<file path="src/rtl/soc_pkg.sv">
// Shared types and constants for the IO bus controller and its decoder.
package soc_pkg;

    typedef enum logic [1:0] {
        IDLE,
        ACCESS,
        DONE
    } io_state_t;

    localparam logic [3:0]  IO_PORT_A = 4'h0;
    localparam logic [3:0]  IO_UART   = 4'h1;
    localparam logic [31:0] DEAD_DATA = 32'hDEAD_BEEF;

endpackage

</file>
<file path="src/rtl/io_decode.sv">
// Combinational IO address decode: region hit, device slot, population and one-hot select.
module io_decode
    import soc_pkg::*;
#(
    parameter int                ADDR_WIDTH = 24,
    parameter int                IO_BIT     = 22,
    parameter int                NUM_DEV    = 16,
    parameter int                SLOT_W     = $clog2(NUM_DEV),
    parameter logic [NUM_DEV-1:0] DEV_MASK  = NUM_DEV'((1 << IO_PORT_A) | (1 << IO_UART))
) (
    input  logic [ADDR_WIDTH-1:0] mem_address,
    output logic                  is_io,
    output logic [SLOT_W-1:0]     slot,
    output logic                  populated,
    output logic [NUM_DEV-1:0]    sel
);

    // Only the region bit and the slot field matter here; the rest is intentionally ignored.
    logic unused_addr;
    assign unused_addr = ^mem_address;

    assign is_io     = mem_address[IO_BIT];
    assign slot      = mem_address[4 +: SLOT_W];
    assign populated = DEV_MASK[slot];
    assign sel       = NUM_DEV'(1) << slot;

endmodule

</file>
<file path="src/rtl/io_bus_controller.sv">
// Sequences CPU accesses to the IO region: device strobes, busy handshake, timeout and read return.
module io_bus_controller
    import soc_pkg::*;
#(
    parameter int                 ADDR_WIDTH = 24,
    parameter int                 IO_BIT     = 22,
    parameter int                 NUM_DEV    = 16,
    parameter logic [NUM_DEV-1:0] DEV_MASK   = NUM_DEV'((1 << IO_PORT_A) | (1 << IO_UART)),
    parameter int                 TIMEOUT    = 255
) (
    input  logic                    clk,
    input  logic                    reset,
    input  logic [ADDR_WIDTH-1:0]   mem_address,
    input  logic [31:0]             mem_wdata,
    input  logic [3:0]              mem_wmask,
    input  logic                    mem_rstrb,
    output logic [31:0]             mem_rdata,
    output logic                    mem_rbusy,
    output logic                    mem_wbusy,
    output logic [NUM_DEV-1:0]      dev_sel,
    output logic [3:0]              dev_addr,
    output logic [31:0]             dev_wdata,
    output logic [3:0]              dev_wmask,
    output logic                    dev_rd,
    output logic                    dev_wr,
    input  logic [NUM_DEV*32-1:0]   dev_rdata,
    input  logic [NUM_DEV-1:0]      dev_ready,
    output logic                    bus_error
);

    localparam int SLOT_W = $clog2(NUM_DEV);
    localparam int CNT_W  = $clog2(TIMEOUT + 1);
    localparam logic [CNT_W-1:0] CNT_MAX = CNT_W'(TIMEOUT);

    logic               is_io;
    logic               populated;
    logic [SLOT_W-1:0]  slot;
    logic [NUM_DEV-1:0] sel;

    io_decode #(
        .ADDR_WIDTH (ADDR_WIDTH),
        .IO_BIT     (IO_BIT),
        .NUM_DEV    (NUM_DEV),
        .SLOT_W     (SLOT_W),
        .DEV_MASK   (DEV_MASK)
    ) u_decode (
        .mem_address (mem_address),
        .is_io       (is_io),
        .slot        (slot),
        .populated   (populated),
        .sel         (sel)
    );

    io_state_t          state_q, state_d;
    logic [NUM_DEV-1:0] sel_q, sel_d;
    logic [SLOT_W-1:0]  slot_q, slot_d;
    logic               wr_q, wr_d;
    logic [3:0]         addr_q, addr_d;
    logic [31:0]        wdata_q, wdata_d;
    logic [3:0]         wmask_q, wmask_d;
    logic [31:0]        rdata_q, rdata_d;
    logic               err_q, err_d;
    logic [CNT_W-1:0]   cnt_q, cnt_d;

    logic        wr_req;
    logic        req;
    logic        ready;
    logic [31:0] dev_word;

    // A write mask wins over a simultaneous read strobe. Requests are masked during reset
    // so busy never flickers while the block is being cleared.
    assign wr_req   = |mem_wmask;
    assign req      = ~reset & is_io & (mem_rstrb | wr_req);
    assign ready    = |(dev_ready & sel_q);
    assign dev_word = dev_rdata[{slot_q, 5'd0} +: 32];

    always_comb begin
        state_d = state_q;
        sel_d   = sel_q;
        slot_d  = slot_q;
        wr_d    = wr_q;
        addr_d  = addr_q;
        wdata_d = wdata_q;
        wmask_d = wmask_q;
        rdata_d = rdata_q;
        err_d   = err_q;
        cnt_d   = cnt_q;
        unique case (state_q)
            IDLE: begin
                if (req) begin
                    wr_d    = wr_req;
                    addr_d  = mem_address[3:0];
                    wdata_d = mem_wdata;
                    wmask_d = mem_wmask;
                    if (populated) begin
                        state_d = ACCESS;
                        sel_d   = sel;
                        slot_d  = slot;
                        cnt_d   = '0;
                    end else begin
                        state_d = DONE;
                        err_d   = 1'b1;
                        rdata_d = '0;
                    end
                end
            end
            ACCESS: begin
                cnt_d = (cnt_q == CNT_MAX) ? cnt_q : cnt_q + 1'b1;
                if (ready) begin
                    state_d = DONE;
                    if (!wr_q) rdata_d = dev_word;
                end else if (cnt_q == CNT_MAX) begin
                    state_d = DONE;
                    err_d   = 1'b1;
                    rdata_d = DEAD_DATA;
                end
            end
            DONE:    state_d = IDLE;
            default: state_d = IDLE;
        endcase
    end

    always_ff @(posedge clk) begin
        if (reset) begin
            state_q <= IDLE;
            sel_q   <= '0;
            slot_q  <= '0;
            wr_q    <= 1'b0;
            addr_q  <= '0;
            wdata_q <= '0;
            wmask_q <= '0;
            rdata_q <= '0;
            err_q   <= 1'b0;
            cnt_q   <= '0;
        end else begin
            state_q <= state_d;
            sel_q   <= sel_d;
            slot_q  <= slot_d;
            wr_q    <= wr_d;
            addr_q  <= addr_d;
            wdata_q <= wdata_d;
            wmask_q <= wmask_d;
            rdata_q <= rdata_d;
            err_q   <= err_d;
            cnt_q   <= cnt_d;
        end
    end

    // Busy rises combinationally in the request cycle and falls as DONE is entered.
    assign mem_rbusy = ((state_q == IDLE) & req & ~wr_req) | ((state_q == ACCESS) & ~wr_q);
    assign mem_wbusy = ((state_q == IDLE) & req &  wr_req) | ((state_q == ACCESS) &  wr_q);

    assign dev_sel   = (state_q == ACCESS) ? sel_q : '0;
    assign dev_rd    = (state_q == ACCESS) & ~wr_q;
    assign dev_wr    = (state_q == ACCESS) &  wr_q;
    assign dev_addr  = addr_q;
    assign dev_wdata = wdata_q;
    assign dev_wmask = wmask_q;
    assign mem_rdata = rdata_q;
    assign bus_error = err_q;

endmodule

</file>
<file path="config.mk">
export PLATFORM = asap7
export DESIGN_NAME = io_bus_controller
export DESIGN_NICKNAME = d
export VERILOG_FILES = /design/src/rtl/soc_pkg.sv /design/src/rtl/io_decode.sv /design/src/rtl/io_bus_controller.sv
export SDC_FILE = /design/constraint.sdc
export NUM_CORES = 1
export LEC_CHECK = 0
export BUFFER_PORTS_ARGS = -buffer_cell BUFx4_ASAP7_75t_R
export CAP_MARGIN = 20
export CORE_AREA = 1 1 22.2 22.4
export CORNER = WC
export DETAILED_ROUTE_END_ITERATION = 6
export DIE_AREA = 0 0 23.2 23.4
export PLACE_DENSITY = 0.67
export SYNTH_ARGS = -nofsm -noshare
export SYNTH_HDL_FRONTEND = slang
export SYNTH_SLANG_ARGS = --single-unit
</file>
<file path="constraint.sdc">
# times in ps, capacitances in fF
create_clock -name clk -period 1010 [get_ports clk]
set_input_delay 202 -clock clk [delete_from_list [all_inputs] [get_ports clk]]
set_output_delay 202 -clock clk [all_outputs]
set_load 2 [all_outputs]
</file>
* Word-level counts from Yosys, hierarchy flattened
Memories as Yosys holds them, arrays and structs flattened.
Cells that the tools add are included.
** Storage, ports and cells
- Memories kept :: 1
- RAM bits :: 0
- Output and inout port bits :: 93
- Register bits :: 104
- Bits of input ports :: 591
- Logic and storage cells :: 71
- Latch bits :: 0
- ROM bits :: 16
** Memory list
- (no name shown) :: words 16, width 1, rd ports 1, clocked after Yosys merged registers in 0, wr ports 0, line io_decode.sv:24 : assign populated = DEV_MASK[slot];
** Cells by class
- Bitwise operators :: 14
- Eq/ne operators :: 10
- Reduce and logical (&&, ||, !) cells :: 10
- Shift-type cells :: 2
- $add $sub $neg :: 1
- Muxes and demuxes :: 22
- Divide/modulo/power cells :: 0
- Multipliers :: 0
- $lt $le $gt $ge :: 1
** Operators with widths (count)
- $shiftx A512 B10 Y32 :: 1
- $mux W32 :: 5
- $pmux W32 S2 :: 1
- $mux W8 :: 3
- $and A16 B16 Y16 :: 1
- $mux W16 :: 1
- $pmux W8 S2 :: 1
- $reduce_or A16 Y1 :: 1
- $shl A1 B4 Y16 const A :: 1
- $ne A2 B2 Y1 const B :: 6
- $reduce_and A5 Y1 :: 2
- $add A8 B1 Y8 const B :: 1
- $eq A8 B8 Y1 const B :: 1
- $mux W2 :: 4
- $and A1 B1 Y1 :: 7
- $ne A3 B3 Y1 const B :: 2
- $lt A4 B5 Y1 const B :: 1
- $mux W1 :: 5
- $pmux W2 S2 :: 1
- $reduce_and A2 Y1 :: 2
- $reduce_and A4 Y1 :: 1
- $reduce_or A4 Y1 :: 1
- $not A1 Y1 :: 3
- $or A1 B1 Y1 :: 3
- 5 further kinds :: 5

* Depth between registers and ports, before layout
Gate-level depths: netlist of run 1.
- Word-level depth :: 6
- Depth in mapped cells :: 9
- Gate-level depth less buffers :: 6

* By module
Synthesis of run 1 repeated with hierarchy kept, for this count alone.
** Unflattened totals
- Cell total of the unflattened synthesis :: 1517
- Area total of the unflattened synthesis :: 157.012 um^2
** Modules (own cells, without submodules)
- io_bus_controller :: times used 1, area an instance 153.440 um^2, sequential area each 30.326 um^2, cells an instance 1484
- io_decode :: times used 1, area an instance 3.572 um^2, sequential area each 0.000 um^2, cells an instance 33

* Least setup slack after synthesis of run 1
Ideal clock, no wire load.
- Kind :: input port to output port
- Start point :: input mem_rstrb
- End point :: output mem_wbusy
- Arrival time :: 477.2 ps
- Cell stages on the path :: 6
- Buffers on the path :: 1
- Data required time :: 808.0 ps
- Slack :: 330.8 ps
- Cell sequence :: OR5x1 -> AND4x2 -> NAND2x1 -> INVx1 -> BUFx2 -> AO21x1
** Between the ends
- Longest elaborated chain between the ends :: 5
** Ends and longest elaborated chain
- start: declaration :: line io_bus_controller.sv:16 : input logic mem_rstrb,
- $or A1 B1 Y1 :: line io_bus_controller.sv:73 : assign req = ~reset & is_io & (mem_rstrb | wr_req);
- $and A1 B1 Y1 :: line io_bus_controller.sv:73
- $and A1 B1 Y1 (2 in a row) :: line io_bus_controller.sv:151 : assign mem_wbusy = ((state_q == IDLE) & req & wr_req) | ((state_q == ACCESS) & wr_q);
- $or A1 B1 Y1 :: line io_bus_controller.sv:151
- end: declaration :: line io_bus_controller.sv:19 : output logic mem_wbusy,
Every way passes these cells.

* Worst setup path in the final report of run 1
- Start point :: register slot_q[1]
- End point :: register rdata_q[27] (netlist: mem_rdata[27])
** Between the ends
- Longest elaborated chain between the ends :: 4
** Ends and longest elaborated chain
- start: declaration :: line io_bus_controller.sv:56 : logic [SLOT_W-1:0] slot_q, slot_d;
- start signal: assignment :: line io_bus_controller.sv:138 : slot_q <= slot_d;
- $shiftx A512 B10 Y32 :: line io_bus_controller.sv:75 : assign dev_word = dev_rdata[{slot_q, 5'd0} +: 32];
- $mux W32 :: line io_bus_controller.sv:111 : if (!wr_q) rdata_d = dev_word;
- $mux W32 :: line io_bus_controller.sv:109 : if (ready) begin
- $pmux W32 S2 :: line io_bus_controller.sv:88 : unique case (state_q)
- end signal: assignment :: line io_bus_controller.sv:143 : rdata_q <= rdata_d;
- end: declaration :: line io_bus_controller.sv:61 : logic [31:0] rdata_q, rdata_d;
Every way passes these cells. The select of a mux whose other input is x is not followed.
A chain may end at the register's enable or synchronous reset.

==> metrics.md, run 1 <==
| Metric | Value |
|---|---|
| Critical path arrival | `814 ps` |
| TritonRoute pass-1 iters | `4` |
| Mean Syn Cell Area | `0.1049 um2` |
| Worst setup EP type | `flip-flop` |
| CTS Hold Buffers Added | `0` |
| CTS root buffer | `BUFx4` |
| Synth area leader | `DFFHQNx1` |
| Max Slew Vio Count | `0` |
| Vias per cell | `7.230` |
| WHS Endpoint | `sel_q[1]` |
| Post-DRT Antenna Nets | `0` |
| Clk_skew | `8.404 ps` |
| Clock Tree Buf Depth | `2` |
| Final setup viols | `0` |
| Wl on M2 | `2118 um` |
| Critical path class | `flip-flop to flip-flop` |
| Vias in the first global route | `14880` |
| Post-CTS sizing | `0` |
| I/O Pins | `684` |
| Yosys reg bits | `104` |
| GRT overflow | `0` |
| WHS Path Cells | `1` |
| Share of cells above drive strength 1 | `0.5105` |
| Starting Density | `0.3405` |
| Final Power | `277.4 uW` |
| M3 routed WL | `2345 um` |
| Worst vdd ir | `1.175 mV` |
| Top cells by area, synth | `DFFHQNx1, OA211x2, NAND2x1, INVx1, AO21x1` |
| RSZ-0062 raised after global routing | `false` |
| First-pass GRT wire length | `8727 um` |
| Dpl cells | `2144` |
| Clk sinks | `104` |
| Seq/Total Area, Yosys | `0.1998` |
| Static leakage | `2991 nW` |
| Core area | `445.8 um2` |
| Worst r2r path cells | `7` |
| Synth Net Count | `2038` |
| Reg clk slew, reported paths | `49 ps` |
| Num CTS Buffers | `9` |
| Yosys cell types | `38` |
| Layout area overhead | `42.17%` |
| Final antenna diode count | `0` |
| Status | `completed` |
| CTS tree | `built` |
| R2r setup slk | `272 ps` |
| Hold Fails Final Rpt | `0` |
| Drt wl/cell | `2.836 um` |
| FFs w/ async S/R, synth | `0` |
| Worst-Skew Late Latency | `101 ps` |
| CP max FO | `40` |
| Max-Cap Viols | `0` |
| Die Y | `23.40 um` |
| Hold Crit Class | `flip-flop to flip-flop` |
| Die Width | `23.20 um` |
| Mapped Area | `151.8 um2` |
| Worst endpoint required time | `1087 ps` |
| Reg2Reg Capture Point | `mem_rdata[27]` |
| Post-CTS setup buffers | `0` |
| Crit share post-route | `0.7304` |
| Launch point of the worst reg-to-reg path | `slot_q[1]` |
| Cell count after synthesis | `1447` |
| Relative slew margins | `0.1757` |
| Largest net degree at the start of global routing | `88` |
| Non-Filler Instances | `2160` |
| Yosys top cell area share | `0.1998` |
| Most instantiated library cell after synthesis | `NAND2x1` |
| DR WL M4 | `971 um` |
| DRC Markers | `0` |
| GRT Overall Usage | `0.1302` |
| Final nets | `2590` |
| GP Congestion | `0.6206` |
| Row cnt | `78` |
| Worst Hold Launch | `sel_q[1]` |
| CTS H-tree lvls | `3` |
| Setup tns final | `0 ps` |
| Setup crit start kind | `flip-flop` |
| PwrDens | `1285 nW/um2` |
| Worst Max-Slew Pin Slew | `263.8 ps` |
| Routed WL | `6126 um` |
| Primary FF master, synth | `DFFHQNx1` |
| Initial DRC count | `404` |
| Fin crit period | `737.7 ps` |
| Achievable Freq | `1356 MHz` |
| Die footprint | `542.9 um2` |
| Synth warn | `1` |
| PortBufs | `668` |
| Top cells by instance count after synthesis | `NAND2x1, INVx1, OA211x2` |
| Vias post-DR | `15620` |
| DP HPWL | `5103 um` |
[final cells by class]
type	instances	area (um2)
Clock buffer	13	2.070
Inverter	260	11.52
Multi-Input combinational cell	935	96.83
Sequential cell	104	30.36
Fill cell	2454	230.0
Tap cell	156	4.549
Clock inverter	3	0.4957
Timing Repair Buffer	689	69.98
[cells by family after synthesis]
group	count (synthesis)	synth area share
AO/OA/AOI/OAI	408	0.3099
XOR/XNOR	3	0.003170
buffers and inverters	408	0.1623
flip-flops	104	0.1998
AND/OR/NAND/NOR	524	0.3248
[per-layer routing]
metal  track usage  vias to the layer above
M5         0.08664                       12
M2          0.2717                     7863
M3          0.2107                     1277
M6        0.001258                        8
M7               0                        -
M4         0.08382                      422
M1               -                     6034
[state kept, by name, summed over array words and instances, names as in the netlist]
register,flops
dev_wmask,4
bus_error,1
wr_q,1
mem_rdata,32
state_q,2
dev_wdata,32
slot_q,4
sel_q,16
dev_addr,4
cnt_q,8
[worst max-delay path by stage]
stage | end | startpoint | cells past startpoint | slack, ps
floorplan | mem_wbusy | mem_rstrb | 6 | 331
global placement | mem_rdata[16] | reset | 7 | 235
detailed placement | mem_rdata[16] | reset | 7 | 235
CTS | mem_rdata[6] | slot_q[1] | 7 | 270
global route | mem_rdata[6] | slot_q[1] | 7 | 249
finish | mem_rdata[27] | slot_q[1] | 7 | 272
[worst max-delay path, stage by stage (launching register included)]
cell	delay (ps)
DFFHQNx1	82
BUFx2	86
INVx2	117
AND2x2	140
AO33x2	120
OR4x1	64
NAND3x1	32
OA211x2	50
[through the flow]
stage | hold WS (ps) | setup WS, ps | instance area (um2) | utilization
global route | 81.28 | 248.8 | 215.8 | 0.4841
detailed placement | 78.79 | 234.7 | 213.2 | 0.4783
CTS | 78.79 | 270.0 | 215.8 | 0.4841
floorplan | 74.91 | 330.8 | 151.8 | -
finish | 78.41 | 272.3 | 215.8 | 0.4841
global placement | 77.23 | 234.9 | 213.2 | 0.4783
[where the power goes]
| group | total [mW] | internal, mW | leakage (nW) | switching, mW |
|---|---|---|---|---|
| logic | 0.106 | 0.0665 | 2670 | 0.0371 |
| registers | 0.104 | 0.102 | 277 | 0.00180 |
| clock network | 0.0673 | 0.0336 | 44.6 | 0.0336 |
| total | 0.277 | 0.202 | 2990 | 0.0725 |
[cell usage in the layout, fill, tap and decap left out, types with 2 or more instances in the layout]
cell type and n:
OR2x2 35, OR4x1 53, BUFx4 677, AO22x1 8
INVx1 255, NAND3x1 24, AND2x2 29, AOI21x1 4
AOI211x1 25, OAI21x1 13, AOI22x1 8, OR5x1 17
INVx3 2, BUFx6f 3, AND4x1 2, AND3x1 59
NAND2x2 2, OA21x2 3, INVx2 3, OR3x1 9
BUFx2 17, BUFx24 2, AO21x1 111, XNOR2x2 2
OA211x2 210, NAND2x1 263, NOR2x1 25, AO33x2 24
DFFHQNx1 103
Power figures use the tool's default switching activity.
==> run 2, diff against run 1 <==
- ABC_AREA: default -> 1
- CORE_AREA: 1 1 22.2 22.4 -> 1 1 22.5 22.7
- DIE_AREA: 0 0 23.2 23.4 -> 0 0 23.5 23.7
- PLACE_DENSITY: 0.67 -> 0.71
- clock period: 1010 -> 760 ps (I/O delays scaled with it)
==> metrics.md, run 2 <==
| Metric | Value |
|---|---|
| Synth warn | `1` |
| Seq/Total Area, Yosys | `0.1725` |
| PortBufs | `668` |
| Post-CTS setup buffers | `0` |
| CP Cell Sequence | `BUFx6f, BUFx5, OAI21x1, AOI21x1, NOR2x1, NOR2x1, NOR2x1, AOI21x1, NAND2x1, AOI21x1` |
| Routed WL | `6264 um` |
| Switching power | `104.2 uW` |
| Routing usage on M2 | `0.2760` |
| Mean Syn Cell Area | `0.1061 um2` |
| Critical path arrival | `668 ps` |
| Max-Cap Viols | `0` |
| Vias per cell | `6.963` |
| Top cells by instance count after synthesis | `OAI21x1, NOR2x1, INVx1` |
| XOR/XNOR share of the synthesized area | `0.001824` |
| Num CTS Buffers | `9` |
| Synth area leader | `OAI21x1` |
| Fillcell total | `2534` |
| Core area | `463.1 um2` |
| CTS Hold Buffers Added | `0` |
| DR WL M4 | `972 um` |
| Hold Fails Final Rpt | `0` |
| GR Layer Usage M3 | `0.2277` |
| CTS root buffer | `BUFx8` |
| Synth Net Count | `2249` |
| Compound-cell area share of the yosys netlist | `0.4467` |
| Yosys reg bits | `104` |
| RSZ-0062 raised after global routing | `false` |
| CP peak stage delay | `140 ps` |
| Max Slew Vio Count | `0` |
| Critical path class | `flip-flop to flip-flop` |
| Reg area | `30.44 um2` |
| Largest family of logic cells by synthesized area | `compound AO/OA/AOI/OAI gates` |
| DP HPWL | `5311 um` |
| Yosys cell types | `26` |
| Clk_skew | `5.736 ps` |
| Sw frac | `0.2823` |
| First-pass GRT wire length | `9240 um` |
| CP max FO | `42` |
| Grt peak-use layer | `M2` |
| Worst setup EP type | `flip-flop` |
| Most frequent cells in the layout | `BUFx4, OAI21x1, NOR2x1` |
| Hold Crit Class | `flip-flop to flip-flop` |
| Cell count after synthesis | `1658` |
| PwrDens | `1502 nW/um2` |
| Final antenna diode count | `0` |
| Clock power frac | `0.261` |
| Post-CTS sizing | `0` |
| Final nets | `2826` |
| GRT Overall Usage | `0.1328` |
| Relative slew margins | `0.1559` |
| Drt wl/cell | `2.610 um` |
| Die footprint | `557.0 um2` |
| TritonRoute pass-1 iters | `4` |
| Starting Density | `0.3798` |
| Layout area overhead | `39.72%` |
| Adder and majority cell fraction of the synthesized area | `0` |
| R2r setup slk | `145 ps` |
| Most instantiated library cell after synthesis | `OAI21x1` |
| Worst setup margin | `145.4 ps` |
| DRC Markers | `0` |
| Mapped Area | `175.8 um2` |
| Max stage delay cell, worst path | `DFFHQNx3` |
| FFs w/ async S/R, synth | `0` |
| Clk sinks | `104` |
| Top cells by area, synth | `OAI21x1, NOR2x1, DFFHQNx1, AOI21x1, BUFx2` |
| Die Width | `23.50 um` |
| CTS tree | `built` |
| Largest net degree at the start of global routing | `63` |
| Wl on M2 | `2112 um` |
| Die Y | `23.70 um` |
| Worst vdd ir | `1.646 mV` |
| Most common cell after layout, fill and taps aside | `BUFx4` |
| Worst Max-Slew Pin Slew | `270.1 ps` |
| Comb power frac | `0.374` |
| Yosys top cell area share | `0.2912` |
| Crit share post-route | `0.8088` |
| Share of cells above drive strength 1 | `0.3603` |
| Status | `completed` |
| Vias post-DR | `16710` |
| Achievable Freq | `1627 MHz` |
| Clock Tree Buf Depth | `2` |
| Fin crit period | `614.7 ps` |
| Post-DRT Antenna Nets | `0` |
| Reg clk slew, reported paths | `32 ps` |
| I/O Pins | `684` |
| Row cnt | `80` |
| Primary FF master, synth | `DFFHQNx1` |
| Setup WS pre-CTS | `157.2 ps` |
| Worst-Skew Late Latency | `81 ps` |
| GP Congestion | `0.6119` |
| Vias in the first global route | `16190` |
| M3 routed WL | `2555 um` |
| Final setup viols | `0` |
| CTS H-tree lvls | `3` |
| Static leakage | `3560 nW` |
| Setup crit start kind | `flip-flop` |
| Reg power frac | `0.365` |
| Worst endpoint required time | `813 ps` |
| Multi-input gate area | `126.7 um2` |
| P_int | `261.3 uW` |
| Post-synthesis simple-gate area fraction | `0.2722` |
| Setup tns final | `0 ps` |
| M4 Use GR | `0.08467` |
| GRT overflow | `0` |
| Initial DRC count | `265` |
## run 2: metal layers
metal  part of all wire  up-vias
M7                    0        -
M6              0.00016        0
M5                0.099        4
M4                 0.16      422
M3                 0.41     1175
M2                 0.34     8501
M1                    -     6608
## run 2: power by group through the flow
| stage | Sequential, mW | Clock, mW | Combinational [mW] |
|---|---|---|---|
| 4_1_cts | 0.135 | 0.0974 | 0.138 |
| 2_1_floorplan | 0.139 | 0 | 0.0591 |
| 6_report | 0.135 | 0.0963 | 0.138 |
| 5_1_grt | 0.135 | 0.101 | 0.144 |
| 3_3_place_gp | 0.140 | 0 | 0.137 |
| 3_5_place_dp | 0.140 | 0 | 0.138 |
## run 2: layout make-up
cell class,instances,area share
Multi-Input combinational cell,1240,0.5159
Tap cell,160,0.01899
Timing Repair Buffer,711,0.2970
Clock inverter,6,0.004569
Sequential cell,104,0.1239
Inverter,169,0.03151
Clock buffer,10,0.008189
## run 2: worst paths after layout
| path | from | end | cells after the start |
|---|---|---|---|
| max | slot_q[0] | mem_rdata[3] | 10 |
| min | cnt_q[6] | cnt_q[6] | 1 |
| max reg2reg | slot_q[0] | mem_rdata[3] | 10 |
| min reg2reg | cnt_q[6] | cnt_q[6] | 1 |
## run 2: cells by family after synthesis
group,after synthesis
AO/OA/AOI/OAI,696
XOR/XNOR,2
buffers and inverters,314
flip-flops,104
AND/OR/NAND/NOR,542
## run 2: critical path: cells and delay by family, from the launching register on
| kind | cells | cell delay (ps) |
|---|---|---|
| flip-flops | 1 | 140 |
| buffers and inverters | 2 | 186 |
| AND/OR/NAND/NOR | 4 | 113 |
| AO/OA/AOI/OAI | 4 | 112 |
## run 2: through the flow
step	hold slack, ps	power, mW	area (um2)	util	instances
floorplan	77.19	0.1985	175.8	-	1658
global placement	80.53	0.2769	242.1	0.5229	2383
detailed placement	80.75	0.2779	242.1	0.5229	2383
CTS	80.86	0.3707	245.3	0.5296	2399
global route	84.41	0.3794	245.7	0.5306	2400
finish	81.23	0.3690	245.7	0.5306	2400
==> run 3, diff against run 2 <==
- ABC_AREA: 1 -> 0
- CORE_AREA: 1 1 22.5 22.7 -> 1 1 22.2 22.4
- DIE_AREA: 0 0 23.5 23.7 -> 0 0 23.2 23.4
- PLACE_DENSITY: 0.71 -> 0.67
- clock period: 760 -> 620 ps (I/O delays scaled with it)
==> metrics.md, run 3 (same netlist as run 1, synthesis figures left out) <==
| Metric | Value |
|---|---|
| Post-DRT Antenna Nets | `0` |
| Clk_skew | `7.552 ps` |
| Vias per cell | `7.265` |
| Final Util | `0.4881` |
| Num CTS Buffers | `9` |
| Critical path arrival | `462 ps` |
| Final Power | `445.5 uW` |
| Clock power frac | `0.234` |
| Largest net degree at the start of global routing | `69` |
| DP HPWL | `5131 um` |
| CTS tree | `built` |
| Grt peak-use layer | `M2` |
| Routing usage on M2 | `0.2797` |
| Clock Tree Buf Depth | `2` |
| Switching power | `118.8 uW` |
| Final antenna diode count | `0` |
| CP max FO | `19` |
| Post-CTS sizing | `0` |
| WHS Path Cells | `2` |
| Reg2Reg Capture Point | `mem_rdata[4]` |
| GR Layer Usage M3 | `0.2142` |
| Worst Hold Launch | `mem_wdata[25]` |
| Vias post-DR | `15830` |
| Die Y | `23.40 um` |
| Post-CTS setup buffers | `0` |
| Row cnt | `78` |
| PortBufs | `668` |
| R2r setup slk | `38 ps` |
| Vias in the first global route | `14790` |
| I/O Pins | `684` |
| Final setup viols | `0` |
| Max-Cap Viols | `0` |
| Critical path class | `flip-flop to output pin` |
| Crit share post-route | `0.9447` |
| Fin crit period | `585.7 ps` |
| Final nets | `2609` |
| Hold Fails Final Rpt | `0` |
| Die footprint | `542.9 um2` |
| Hold Crit Class | `primary input to flip-flop` |
| GRT overflow | `0` |
| Worst-Skew Late Latency | `100 ps` |
| Worst r2r path cells | `7` |
| Worst Max-Slew Pin Slew | `281.2 ps` |
| WHS Endpoint | `dev_wdata[25]` |
| DRC Markers | `0` |
| P_int | `323.6 uW` |
| Worst endpoint required time | `496 ps` |
| Max Slew Vio Count | `0` |
| Clk sinks | `104` |
| Die Width | `23.20 um` |
| CTS H-tree lvls | `3` |
| Setup tns final | `0 ps` |
| CTS root buffer | `BUFx4` |
| Launch point of the worst reg-to-reg path | `slot_q[0]` |
| Setup crit start kind | `flip-flop` |
| Reg clk slew, reported paths | `49 ps` |
| Static leakage | `3051 nW` |
| TritonRoute pass-1 iters | `4` |
| Comb power frac | `0.388` |
| Reg power frac | `0.378` |
| Sw frac | `0.2666` |
| M4 Use GR | `0.08382` |
| Achievable Freq | `1707 MHz` |
| Routed WL | `6180 um` |
| Most common cell after layout, fill and taps aside | `BUFx4` |
| Worst setup EP type | `output pin` |
| Drt wl/cell | `2.836 um` |
| Initial DRC count | `306` |
| First-pass GRT wire length | `8762 um` |
| GP Congestion | `0.6169` |
| GRT Overall Usage | `0.1313` |
| Most frequent cells in the layout | `BUFx4, NAND2x1, INVx1` |
| CTS Hold Buffers Added | `0` |
| Core area | `445.8 um2` |
| Relative slew margins | `0.1212` |
| Layout area overhead | `43.35%` |
| Starting Density | `0.3405` |
| Share of cells above drive strength 1 | `0.5151` |
| Worst vdd ir | `1.615 mV` |
| Status | `completed` |
| PwrDens | `2047 nW/um2` |
| RSZ-0062 raised after global routing | `false` |
## run 3: power by group through the flow
stage	Clock [mW]	Combinational, mW	Sequential (mW)
after floorplan	0	0.0775	0.175
after detailed placement	0	0.173	0.175
after CTS	0.106	0.173	0.168
after global placement	0	0.172	0.175
final	0.104	0.173	0.168
after global routing	0.111	0.180	0.169
## run 3: worst max-delay path, stage by stage (launching register included)
cell	delay (ps)
DFFHQNx1	98
INVx1	26
BUFx2	66
NAND2x2	57
NOR2x2	33
AO21x1	38
BUFx4	42
## run 3: how the worst max path moves through the flow
stage | from | slack [ps] | endpoint
after floorplan | mem_rstrb | 97 | mem_wbusy
after global placement | slot_q[0] | 52 | mem_rdata[27]
after detailed placement | slot_q[0] | 47 | mem_rdata[27]
after CTS | state_q[0] | 29 | mem_wbusy
after global routing | state_q[0] | 12 | mem_wbusy
final | state_q[0] | 34 | mem_wbusy
## run 3: per-stage QoR
stage          hold slack, ps  std cells  instance area, um2  setup slack, ps
2_1_floorplan           74.91       1447               151.8            96.79
3_3_place_gp            79.83       2163               215.2            52.15
3_5_place_dp            80.27       2163               215.2            46.69
4_1_cts                 55.94       2179               217.6            29.30
5_1_grt                 48.38       2179               217.6            12.05
6_report                60.96       2179               217.6            34.26
## run 3: final cells by class
type | instances | area, um2
Timing Repair Buffer | 708 | 71.94
Clock buffer | 13 | 1.881
Inverter | 260 | 11.52
Clock inverter | 3 | 0.5249
Fill cell | 2478 | 228.2
Multi-Input combinational cell | 935 | 96.83
Sequential cell | 104 | 30.36
Tap cell | 156 | 4.549
## run 3: per-layer routing
layer,up-vias,wire (um)
M1,6072,-
M2,8025,2194
M3,1320,2382
M4,401,963
M5,8,640
M6,4,0
M7,-,0
